==> config.mk <==
export PLATFORM = ihp-sg13g2
export DESIGN_NAME = eb_sink_flat
export DESIGN_NICKNAME = d
export VERILOG_FILES = /design/src/rtl/eb_sink_if.sv /design/src/rtl/eb_sink.sv /design/src/flat_wrapper.sv
export SDC_FILE = /design/constraint.sdc
export NUM_CORES = 1
export LEC_CHECK = 0
export BUFFER_PORTS_ARGS = -buffer_cell sg13g2_buf_1
export CELL_PAD_IN_SITES_DETAIL_PLACEMENT = 0
export CELL_PAD_IN_SITES_GLOBAL_PLACEMENT = 1
export CORE_MARGIN = 35
export CORE_UTILIZATION = 45
export DETAILED_ROUTE_END_ITERATION = 10
export PLACE_DENSITY_LB_ADDON = 0.1
export SLEW_MARGIN = 25
export SYNTH_ARGS = -nofsm -noshare
export SYNTH_HDL_FRONTEND = slang
export SYNTH_SLANG_ARGS = --single-unit
==> constraint.sdc <==
create_clock -name clk -period 3.6 [get_ports clk]
set_clock_uncertainty 0.15 [all_clocks]
set_input_delay 0.54 -clock clk [delete_from_list [all_inputs] [get_ports clk]]
set_output_delay 0.54 -clock clk [all_outputs]
set_load 0.01 [all_outputs]
==> src/rtl/eb_sink_if.sv <==
// ============================================================================
// eb_sink_if : req/ack elastic-buffer stream bundle (t_req / t_ack / t_dat)
// Rev 1.0
// ============================================================================
`default_nettype none

interface eb_sink_if #(
    parameter int W = 32
);
    logic         t_req;
    logic         t_ack;
    logic [W-1:0] t_dat;

    modport master (output t_req, output t_dat, input t_ack);
    modport slave  (input t_req, input t_dat, output t_ack);
endinterface

`default_nettype wire

==> src/rtl/eb_sink.sv <==
// ============================================================================
// eb_sink : stream consumer with LFSR backpressure and incrementing-sequence check
// Optional macro EB_SINK_PROTO_CHECK_EN enables the stall-protocol monitor. Rev 1.0
// ============================================================================
`default_nettype none

module eb_sink #(
    parameter int          W    = 32,
    parameter int          CW   = 16,
    parameter logic [15:0] SEED = 16'hACE1
) (
    input  logic          clk,
    input  logic          reset_n,
    eb_sink_if.slave      t,
    input  logic          enable,
    input  logic [4:0]    duty,
    output logic          locked,
    output logic          mismatch,
    output logic [CW-1:0] xfer_cnt,
    output logic [CW-1:0] err_cnt,
    output logic          proto_err
);

    localparam logic [0:0]  S_SYNC = 1'b0;
    localparam logic [0:0]  S_RUN  = 1'b1;
    localparam logic [15:0] C_TAPS = 16'hB400;

    logic [0:0]    state_q, state_d;
    logic [15:0]   lfsr_q, lfsr_d;
    logic          t_ack_q, t_ack_d;
    logic [CW-1:0] xfer_cnt_q, xfer_cnt_d;
    logic [CW-1:0] err_cnt_q, err_cnt_d;
    logic [W-1:0]  exp_q, exp_d;
    logic          mismatch_q, mismatch_d;
    logic          xf;
    logic          bad;

    assign xf  = t.t_req & t_ack_q;
    assign bad = (state_q == S_RUN) && xf && (t.t_dat != exp_q);

    // State register
    always_ff @(posedge clk or negedge reset_n) begin
        if (!reset_n) begin
            state_q <= S_SYNC;
        end else begin
            state_q <= state_d;
        end
    end

    // Next-state logic: RUN is absorbing until reset
    always_comb begin
        state_d = state_q;
        if (state_q == S_SYNC && xf) begin
            state_d = S_RUN;
        end
    end

    // Output / datapath next-state logic
    always_comb begin
        lfsr_d     = {1'b0, lfsr_q[15:1]} ^ (lfsr_q[0] ? C_TAPS : 16'h0000);
        t_ack_d    = enable & (duty[4] | (lfsr_q[3:0] < duty[3:0]));
        xfer_cnt_d = xfer_cnt_q;
        err_cnt_d  = err_cnt_q;
        exp_d      = exp_q;
        mismatch_d = bad;
        if (xf) begin
            xfer_cnt_d = xfer_cnt_q + CW'(1);
            exp_d      = t.t_dat + W'(1);
        end
        if (bad && (err_cnt_q != {CW{1'b1}})) begin
            err_cnt_d = err_cnt_q + CW'(1);
        end
    end

    always_ff @(posedge clk or negedge reset_n) begin
        if (!reset_n) begin
            lfsr_q     <= SEED;
            t_ack_q    <= 1'b0;
            xfer_cnt_q <= '0;
            err_cnt_q  <= '0;
            exp_q      <= '0;
            mismatch_q <= 1'b0;
        end else begin
            lfsr_q     <= lfsr_d;
            t_ack_q    <= t_ack_d;
            xfer_cnt_q <= xfer_cnt_d;
            err_cnt_q  <= err_cnt_d;
            exp_q      <= exp_d;
            mismatch_q <= mismatch_d;
        end
    end

`ifdef EB_SINK_PROTO_CHECK_EN
    logic         pend_q;
    logic [W-1:0] shadow_q;
    logic         proto_q, proto_d;

    // A stalled request must stay asserted with stable data until accepted
    always_comb begin
        proto_d = proto_q | (pend_q & (~t.t_req | (t.t_dat != shadow_q)));
    end

    always_ff @(posedge clk or negedge reset_n) begin
        if (!reset_n) begin
            pend_q   <= 1'b0;
            shadow_q <= '0;
            proto_q  <= 1'b0;
        end else begin
            pend_q   <= t.t_req & ~t_ack_q;
            shadow_q <= t.t_dat;
            proto_q  <= proto_d;
        end
    end

    assign proto_err = proto_q;
`else
    assign proto_err = 1'b0;
`endif

    assign t.t_ack   = t_ack_q;
    assign locked    = (state_q == S_RUN);
    assign mismatch  = mismatch_q;
    assign xfer_cnt  = xfer_cnt_q;
    assign err_cnt   = err_cnt_q;

endmodule

`default_nettype wire

==> src/flat_wrapper.sv <==
// flat-port wrapper written by rule: the top's interface ports become plain ports
module eb_sink_flat 
#(
    parameter int          W    = 32,
    parameter int          CW   = 16,
    parameter logic [15:0] SEED = 16'hACE1
)
  (clk, reset_n, enable, duty, locked, mismatch, xfer_cnt, err_cnt, proto_err, t_t_req, t_t_dat, t_t_ack);
  eb_sink_if #(.W(W)) t_i ();
  input  logic clk;
  input  logic reset_n;
  input  logic enable;
  input  logic [4:0] duty;
  output logic locked;
  output logic mismatch;
  output logic [CW-1:0] xfer_cnt;
  output logic [CW-1:0] err_cnt;
  output logic proto_err;
  input wire logic [$bits(t_i.t_req)-1:0] t_t_req;
  input wire logic [$bits(t_i.t_dat)-1:0] t_t_dat;
  output wire logic [$bits(t_i.t_ack)-1:0] t_t_ack;
  assign t_i.t_req = t_t_req;
  assign t_i.t_dat = t_t_dat;
  assign t_t_ack = t_i.t_ack;
  eb_sink #(.W(W), .CW(CW), .SEED(SEED)) u_core (.clk(clk), .reset_n(reset_n), .t(t_i), .enable(enable), .duty(duty), .locked(locked), .mismatch(mismatch), .xfer_cnt(xfer_cnt), .err_cnt(err_cnt), .proto_err(proto_err));
endmodule
==> flow_summary.toml, run 1 <==
[routing]
top_layer = "Metal4"
initialDrtViolationCount = 156
drcViolationCount = 0
viasPerCell = 5.69
wl_per_cell_um = 28.0
routed_wl_um = 14600
drt_pass1_iterations = 4
ant_nets = 0
vias = 2967
metal3WireLength_um = 6480
dr_wl_metal4_um = 74
wl_metal2_um = 8060

[grt]
grt_pass1_wl_um = 22000
antenna_found_initial = 0
grt_max_degree = 17
first_global_vias = 3201
overflow = 0
grt_use_total_pct = 4.98

[clock_network]
path_clk_slew_ps = 40
cts_setup_buffers = 0
cts_buffers = 17
cts_tree = "done"
cts_hold_buf = 0
cts_root_buf = "buf_4"
clk-insertion-delay-late_ps = 330
cts.sinks = 83
max-clock-path-buffers = 2
htreeDepth = 4
cts_resized = 0

[timing]
fin_crit_ps = 2400
whs_ps = 43.7
setup_violations = 0
rsz0062_at_grt = "no"
setup_tns_ps = 0
finalCritPeriodShare_pct = 66.7
maxSlewHeadroom_pct = 76.0
drv_fanout = 1
slew_violations = 0
fmax_mhz = 416
hold_violations = 0
tightest_slew_ps = 602

[final_layout]
num_antenna_cells = 0
drive_above_1_share_pct = 4.03
regArea_um2 = 4070
nFillCells = 920
syn2layout_area_growth_pct = 13.0
nets = 551
final_area_um2 = 8590
multi_input_area_um2 = 3210

[floorplan]
core_area_um2 = 16200
start_util_pct = 47.1
die_x_um = 200
std_cell_rows = 33
die_h_um = 200
dieArea_um2 = 40000
ios = 77
nWellTaps = 0

[worst_setup_path]
crit_slowest_cell = "nand4_1"
critPathMaxStageDelay_ps = 620
critPathMaxFanout = 8
cp_top_family = "simple AND/OR/NAND/NOR gates"
ff2ff_setup_slack_ps = 1830
crit_path_start = "t_t_dat[0]"
crit_buf_inv = 1
worstSetupStartpointType = "input pin"
criticalPathCategory = "in2reg"
crit_required_ps = 3660
worstSetupEndpointType = "flop"
r2r_start = "u_core.exp_q[19]"
reg2regPathDepth = 7
arrival_ps = 2460
cp_cell_sequence = "buf_1 > nand4_1 > nor4_2 > nand4_1 > nor4_2 > xnor2_1 > o21ai_1"
r2r_end = "u_core.err_cnt[1]"

[synth]
synth_cell_types = 25
synth_common_cells = "83 x dfrbpq_1, 76 x xnor2_1, 51 x nand2_1"
synthTopCellsByArea = "dfrbpq_1 53%, xnor2_1 15%, nand2_1 4.9%"
synth_ff_type = "dfrbpq_1"
synthCells = 412
synth_most_common_cell = "dfrbpq_1"
ys_ff_latch = 83
netlist_area_um2 = 7610
synth_top_area_share_pct = 53.4
ys_seq_area_share_pct = 53.4
synth_top_area_cell = "dfrbpq_1"
synth.avg_cell_area_um2 = 18.5
ys_warn_count = 1
syn_nets = 453

[placement]
place_congestion = 0.524
post-dp-hpwl_um = 11700
placed_area_um2 = 8130
port_buffers = 75

[outcome]
violations = "max-fanout violations"
status = "finished, violations left"

[pwr]
vdd_drop_max_v = 0.00432
powerDensity_nw_per_um2 = 266
p_leak_uw = 0.511

[flow_run]
maxCapViolCount = 0

[worst_hold_path]
worstHoldPathType = "reg2reg"
worstHoldStart = "u_core.lfsr_q[9]"
hold_path_depth = 0
whs_endpoint = "u_core.lfsr_q[8]"
worst reg2reg max path, delay by kind of cell, from the launching register on:
kind	cells	stage delay, ps
xor+xnor	2	200
buf+inv	1	190
simple gates	4	920
flops	1	190
cells in the final DEF (no fill, tap or decap), types with 4 or more instances in the layout:
cell type,netlist,final
buf_8,1,16
nand4_1,33,33
a21oi_1,7,7
dfrbpq_1,83,83
inv_1,18,31
nor3_1,5,5
nor2_1,9,9
nand3_1,17,17
nand2_1,51,51
o21ai_1,32,32
and2_1,12,12
buf_1,14,103
mux2_1,4,4
xor2_1,19,19
and4_1,9,9
nor4_2,4,4
xnor2_1,76,76
kinds of logic after synthesis:
| family | after synthesis | share of synthesized area [%] |
|---|---|---|
| compound gates | 40 | 4.82 |
| mux | 4 | 0.954 |
| simple gates | 147 | 18.3 |
| flops | 83 | 53.4 |
| other cells | 1 | 0.0954 |
| xor+xnor | 95 | 18.1 |
| buf+inv | 42 | 4.22 |
through the flow:
stage / cells / power [µW] / setup slack, ps / utilization [%]
2_1_floorplan: 412 / 1590 / 1700 / -
3_3_place_gp: 491 / 1700 / 865 / 50.3
3_5_place_dp: 491 / 1700 / 834 / 50.3
4_1_cts: 521 / 2310 / 1190 / 53.2
5_1_grt: 521 / 2380 / 1040 / 53.2
6_report: 521 / 2280 / 1200 / 53.2
final cells by class:
type / count / share of cell area [%]
Clock buffer: 17 / 4.56
Clock inverter: 13 / 0.823
Inverter: 18 / 1.14
Multi-Input combinational cell: 286 / 37.4
Sequential cell: 83 / 47.3
Tie cell: 1 / 0.0844
Timing Repair Buffer: 103 / 8.70
how the worst max path moves through the flow:
stage,to,slack [ps],cells past startpoint
final,u_core.exp_q[29],1200,7
after global routing,u_core.exp_q[29],1040,7
after CTS,u_core.exp_q[29],1190,7
after detailed placement,u_core.exp_q[30],830,7
after global placement,u_core.exp_q[25],870,7
after floorplan,u_core.exp_q[31],1700,9
registers in the layout (all words and copies together) (netlist names):
name / cells
u_core.mismatch: 1
u_core.lfsr_q: 16
u_core.xfer_cnt: 16
u_core.locked: 1
u_core.exp_q: 32
u_core.t.t_ack: 1
u_core.err_cnt: 16
layer usage:
metal   GRT usage, %  vias up
Metal2          12.2     1299
Metal5             0        -
Metal3          8.19       12
Metal4             0        0
Metal1             -     1656
power breakdown:
group | switching, µW | internal [µW]
Combinational | 125 | 105
Clock | 256 | 346
Sequential | 62.2 | 1390
(Power assumes the default switching activity.)
==> run 2: changes to the inputs <==
--- a/config.mk
+++ b/config.mk
@@ -9,7 +9,7 @@
 export CELL_PAD_IN_SITES_DETAIL_PLACEMENT = 0
 export CELL_PAD_IN_SITES_GLOBAL_PLACEMENT = 1
 export CORE_MARGIN = 35
-export CORE_UTILIZATION = 45
+export CORE_UTILIZATION = 41
 export DETAILED_ROUTE_END_ITERATION = 10
 export PLACE_DENSITY_LB_ADDON = 0.1
 export SLEW_MARGIN = 25
==> constraint.sdc (replaced) <==
create_clock -name clk -period 2.1 [get_ports clk]
set_clock_uncertainty 0.15 [all_clocks]
set_input_delay 0.315 -clock clk [delete_from_list [all_inputs] [get_ports clk]]
set_output_delay 0.315 -clock clk [all_outputs]
set_load 0.01 [all_outputs]
==> run 2 against run 1 <==
Effect of this change: the run still ends with max-fanout violations unresolved; sequential share of layout area fell by 0.54 points; critical path depth did not move; clock power rose by 71%; cell count rose by 2.1%; setup slack got worse by 790 ps; hold slack got worse by 0.64 ps; flip-flop and latch count did not move; non-clock buffer count rose by 11; critical endpoint is now u_core.err_cnt[1]; largest power group unchanged.
==> flow_summary.toml, run 2 (synthesis results as in run 1) <==
[outcome]
status = "finished, violations left"
violations = "max-fanout violations"

[floorplan]
die_h_um = 206
dieArea_um2 = 42500
nWellTaps = 0
core_area_um2 = 18000
ios = 77
std_cell_rows = 35
die_x_um = 206
start_util_pct = 42.3

[worst_setup_path]
worstSetupStartpointType = "flop"
critPathMaxFanout = 8
cp_top_family = "simple AND/OR/NAND/NOR gates"
worstSetupEndpointType = "flop"
criticalPathCategory = "reg2reg"
ff2ff_setup_slack_ps = 400
r2r_start = "u_core.exp_q[19]"
critPathMaxStageDelay_ps = 330
arrival_ps = 1760
cp_cell_sequence = "xnor2_1 > nand4_1 > nor4_1 > nand2_1 > buf_1 > nand4_1 > xnor2_1"
crit_buf_inv = 1
reg2regPathDepth = 7
crit_required_ps = 2160
crit_slowest_cell = "nor4_1"
r2r_end = "u_core.err_cnt[1]"

[timing]
hold_violations = 0
rsz0062_at_grt = "no"
tightest_slew_ps = 360
fin_crit_ps = 1700
setup_tns_ps = 0
maxSlewHeadroom_pct = 85.6
setup_violations = 0
finalCritPeriodShare_pct = 80.7
fmax_mhz = 590
drv_fanout = 1
slew_violations = 0

[routing]
drcViolationCount = 0
ant_nets = 0
initialDrtViolationCount = 111
wl_per_cell_um = 28.0
vias = 3092
routed_wl_um = 14900
drt_pass1_iterations = 4
viasPerCell = 5.81

[grt]
first_global_vias = 3256
antenna_found_initial = 0
overflow = 0
grt_max_degree = 17
grt_use_total_pct = 4.74
grt_pass1_wl_um = 22400

[clock_network]
cts.sinks = 83
clk-insertion-delay-late_ps = 340
cts_root_buf = "buf_4"
max-clock-path-buffers = 2
path_clk_slew_ps = 40
htreeDepth = 4
cts_hold_buf = 2
cts_buffers = 17
cts_resized = 0
cts_setup_buffers = 0
cts_tree = "done"

[worst_hold_path]
worstHoldPathType = "reg2reg"
whs_endpoint = "u_core.lfsr_q[5]"
hold_path_depth = 0
worstHoldStart = "u_core.lfsr_q[6]"

[placement]
place_congestion = 0.526
port_buffers = 75
post-dp-hpwl_um = 12000

[pwr]
vdd_drop_max_v = 0.00420
fin_total_pwr_uw = 3920
p_leak_uw = 0.619
powerDensity_nw_per_um2 = 451

[final_layout]
final_common_cell = "buf_1"
num_antenna_cells = 0
regArea_um2 = 4070
nets = 562
top_register = "u_core.exp_q"
largest_reg_flops = 32
multi_input_area_um2 = 3210
drive_above_1_share_pct = 4.14
nFillCells = 1062
syn2layout_area_growth_pct = 14.3
layout_common_cells = "111 x buf_1, 83 x dfrbpq_1, 76 x xnor2_1, 51 x nand2_1, 33 x nand4_1"

[flow_run]
maxCapViolCount = 0
-- run 2: changes by cell type in the layout (fill, tap and decap cells not counted), sizes merged --
cell,delta
dlygate4sd3,+2
buf,+9
-- run 2: final cells by class --
| cell class | count | share of cell area, % |
|---|---|---|
| clock buffers | 17 | 4.51 |
| clock inverters | 13 | 0.814 |
| inverters | 18 | 1.13 |
| multi-input cells | 286 | 37.0 |
| flip-flops and latches | 83 | 46.8 |
| tie cells | 1 | 0.0835 |
| repair buffers | 114 | 9.75 |
-- run 2: worst reg2reg max path, stage by stage (launching register included) --
cell      delay, ps
dfrbpq_1        190
xnor2_1         100
nand4_1         180
nor4_1          330
nand2_1         270
buf_1           180
nand4_1          80
xnor2_1          90
-- run 2: worst max-delay path by stage --
stage	cells past startpoint	endpoint	slack [ps]	from
2_1_floorplan	9	u_core.exp_q[31]	430	t_t_dat[0]
6_report	7	u_core.err_cnt[1]	400	u_core.exp_q[19]
3_5_place_dp	8	u_core.err_cnt[1]	100	t_t_dat[19]
5_1_grt	7	u_core.err_cnt[8]	230	u_core.exp_q[24]
4_1_cts	7	u_core.err_cnt[1]	370	u_core.exp_q[10]
3_3_place_gp	8	u_core.err_cnt[1]	110	t_t_dat[10]
-- run 2: report_power, final --
group          switching, µW  internal, µW  total [µW]
clock                    433           593        1030
combinational            220           184         404
sequential               105          2380        2490
-- run 2: metrics by stage --
| step | hold WS, ps | utilization, % | instance area [µm²] | std cells | setup slack (ps) |
|---|---|---|---|---|---|
| 2_1_floorplan | 33.6 | - | 7610 | 412 | 430 |
| 3_3_place_gp | 34.1 | 45.6 | 8200 | 500 | 113 |
| 3_5_place_dp | 35.3 | 45.6 | 8200 | 500 | 98.7 |
| 4_1_cts | 44.0 | 48.4 | 8690 | 532 | 374 |
| 5_1_grt | 48.6 | 48.4 | 8690 | 532 | 226 |
| 6_report | 43.1 | 48.4 | 8690 | 532 | 404 |
-- run 2: routing by layer --
layer / vias to the layer above / wire (µm) / global-route usage, %
Metal2: 1397 / 8060 / 11.6
Metal3: 13 / 6780 / 7.73
Metal5: - / 0 / 0
Metal4: 0 / 39 / 0
Metal1: 1682 / - / -
==> run 3: changes to the inputs <==
==> constraint.sdc (replaced) <==
create_clock -name clk -period 1.5 [get_ports clk]
set_clock_uncertainty 0.15 [all_clocks]
set_input_delay 0.225 -clock clk [delete_from_list [all_inputs] [get_ports clk]]
set_output_delay 0.225 -clock clk [all_outputs]
set_load 0.01 [all_outputs]
==> run 3 against run 2 <==
Effect of this change: the run still ends with max-fanout violations unresolved; combinational power up 52%; die area unchanged; non-clock buffer count up 70; fmax up 20%; critical path type unchanged; largest cell class unchanged; highest routed layer unchanged.
==> flow_summary.toml, run 3 (synthesis results as in run 1) <==
[final_layout]
post-route-util_pct = 52.4
final_common_cell = "buf_1"
top_register = "u_core.exp_q"
layout_common_cells = "157 x buf_1, 80 x dfrbpq_1, 76 x xnor2_1, 50 x nand2_1, 33 x nand4_1"
largest_reg_flops = 32
final_area_um2 = 9410
nets = 632
syn2layout_area_growth_pct = 23.7
regArea_um2 = 4070
drive_above_1_share_pct = 8.64
nFillCells = 1057
layoutNonFillerInstCount = 602
num_antenna_cells = 0
multi_input_area_um2 = 3250

[floorplan]
std_cell_rows = 35
core_area_um2 = 18000
start_util_pct = 42.3
nWellTaps = 0
die_x_um = 206
ios = 77
dieArea_um2 = 42500
die_h_um = 206

[routing]
ant_nets = 0
routed_wl_um = 15500
metal3WireLength_um = 6750
viasPerCell = 5.47
drcViolationCount = 0
drt_pass1_iterations = 4
wl_metal2_um = 8670
dr_wl_metal4_um = 116
vias = 3290
wl_per_cell_um = 25.8
initialDrtViolationCount = 163

[clock_network]
cts_setup_buffers = 0
cts_buffers = 17
cts_root_buf = "buf_4"
clk-insertion-delay-late_ps = 340
max-clock-path-buffers = 2
cts.sinks = 83
path_clk_slew_ps = 40
htreeDepth = 4
cts_tree = "done"

[outcome]
status = "finished, violations left"
violations = "max-fanout violations"

[timing]
finalCritPeriodShare_pct = 94.2
drv_fanout = 1
setup_violations = 0
slew_violations = 0
tightest_slew_ps = 194
maxSlewHeadroom_pct = 92.3
whs_ps = 14.0
rsz0062_at_grt = "yes"
fmax_mhz = 708
fin_crit_ps = 1410
hold_violations = 0

[worst_setup_path]
worstSetupEndpointType = "flop"
criticalPathCategory = "reg2reg"
worstSetupStartpointType = "flop"
crit_required_ps = 1570
arrival_ps = 1480
critPathMaxFanout = 6

[worst_hold_path]
worstHoldPathType = "in2reg"

[grt]
grt_util_metal4_pct = 0
grt_use_total_pct = 4.98
use_metal2_pct = 12.4
first_global_vias = 3488
overflow = 0
antenna_found_initial = 0
busiest_layer = "Metal2"
grtUsagemetal3_pct = 7.99
grt_pass1_wl_um = 23600
grt_max_degree = 17

[placement]
dp.cells = 569
post-dp-hpwl_um = 12800
port_buffers = 75
placed_area_um2 = 8840
place_congestion = 0.515

[flow_run]
maxCapViolCount = 0

[pwr]
fin_total_pwr_uw = 5550
p_leak_uw = 0.576
vdd_drop_max_v = 0.00836
powerDensity_nw_per_um2 = 589
==> run 3: metrics by stage <==
step                      setup TNS [ps]  setup WS [ps]
after floorplan                    -26.1          -26.1
after global placement             -2520           -117
after detailed placement           -3350           -165
after CTS                              0           21.2
after global routing               -8.96          -8.96
final                                  0           87.6
==> run 3: where the power goes <==
| part | switching [µW] | internal, µW |
|---|---|---|
| sequential | 149 | 3340 |
| clock | 611 | 831 |
| combinational | 324 | 290 |
| total | 1080 | 4460 |
==> run 3: worst max-delay path: stages (launching register included) <==
cell           delay [ps]
dfrbpq_1              250
a21oi_1               100
o21ai_1               110
a21oi_1                50
a21oi_1               110
a21oi_1                90
a21oi_1                70
dlygate4sd3_1         370
==> run 3: worst paths after layout <==
check / cells after the start / end / slack [ps] / startpoint
max: 7 / u_core.t.t_ack / 90 / u_core.lfsr_q[0]
min: 3 / u_core.exp_q[15] / 10 / t_t_req
max reg2reg: 7 / u_core.t.t_ack / 90 / u_core.lfsr_q[0]
min reg2reg: 0 / u_core.lfsr_q[5] / 40 / u_core.lfsr_q[6]
max in group asynchronous: 5 / u_core.lfsr_q[9] / 600 / reset_n
min in group asynchronous: 1 / u_core.lfsr_q[2] / 60 / reset_n
==> run 3: area by class of cell <==
| cell class | instances | share of cell area (%) |
|---|---|---|
| tie | 1 | 0.0771 |
| clock inverter | 13 | 0.752 |
| sequential | 83 | 43.3 |
| inverter | 18 | 1.04 |
| timing repair buffer | 184 | 16.1 |
| multi-input combinational | 286 | 34.6 |
| clock buffer | 17 | 4.17 |
==> run 3: layer usage <==
metal / part of all wire (%) / up-vias
Metal5: 0 / -
Metal4: 0.75 / 0
Metal3: 43 / 29
Metal2: 56 / 1437
Metal1: - / 1824
==> run 3: repair_timing <==
action | 4_1_cts | 5_1_grt
pin swaps | 2 | 6
endpoints found under the hold margin | 3 | 0
resized for setup | 2 | 8
hold buffers | 4 | 0
endpoints found under the setup margin | 6 | 17
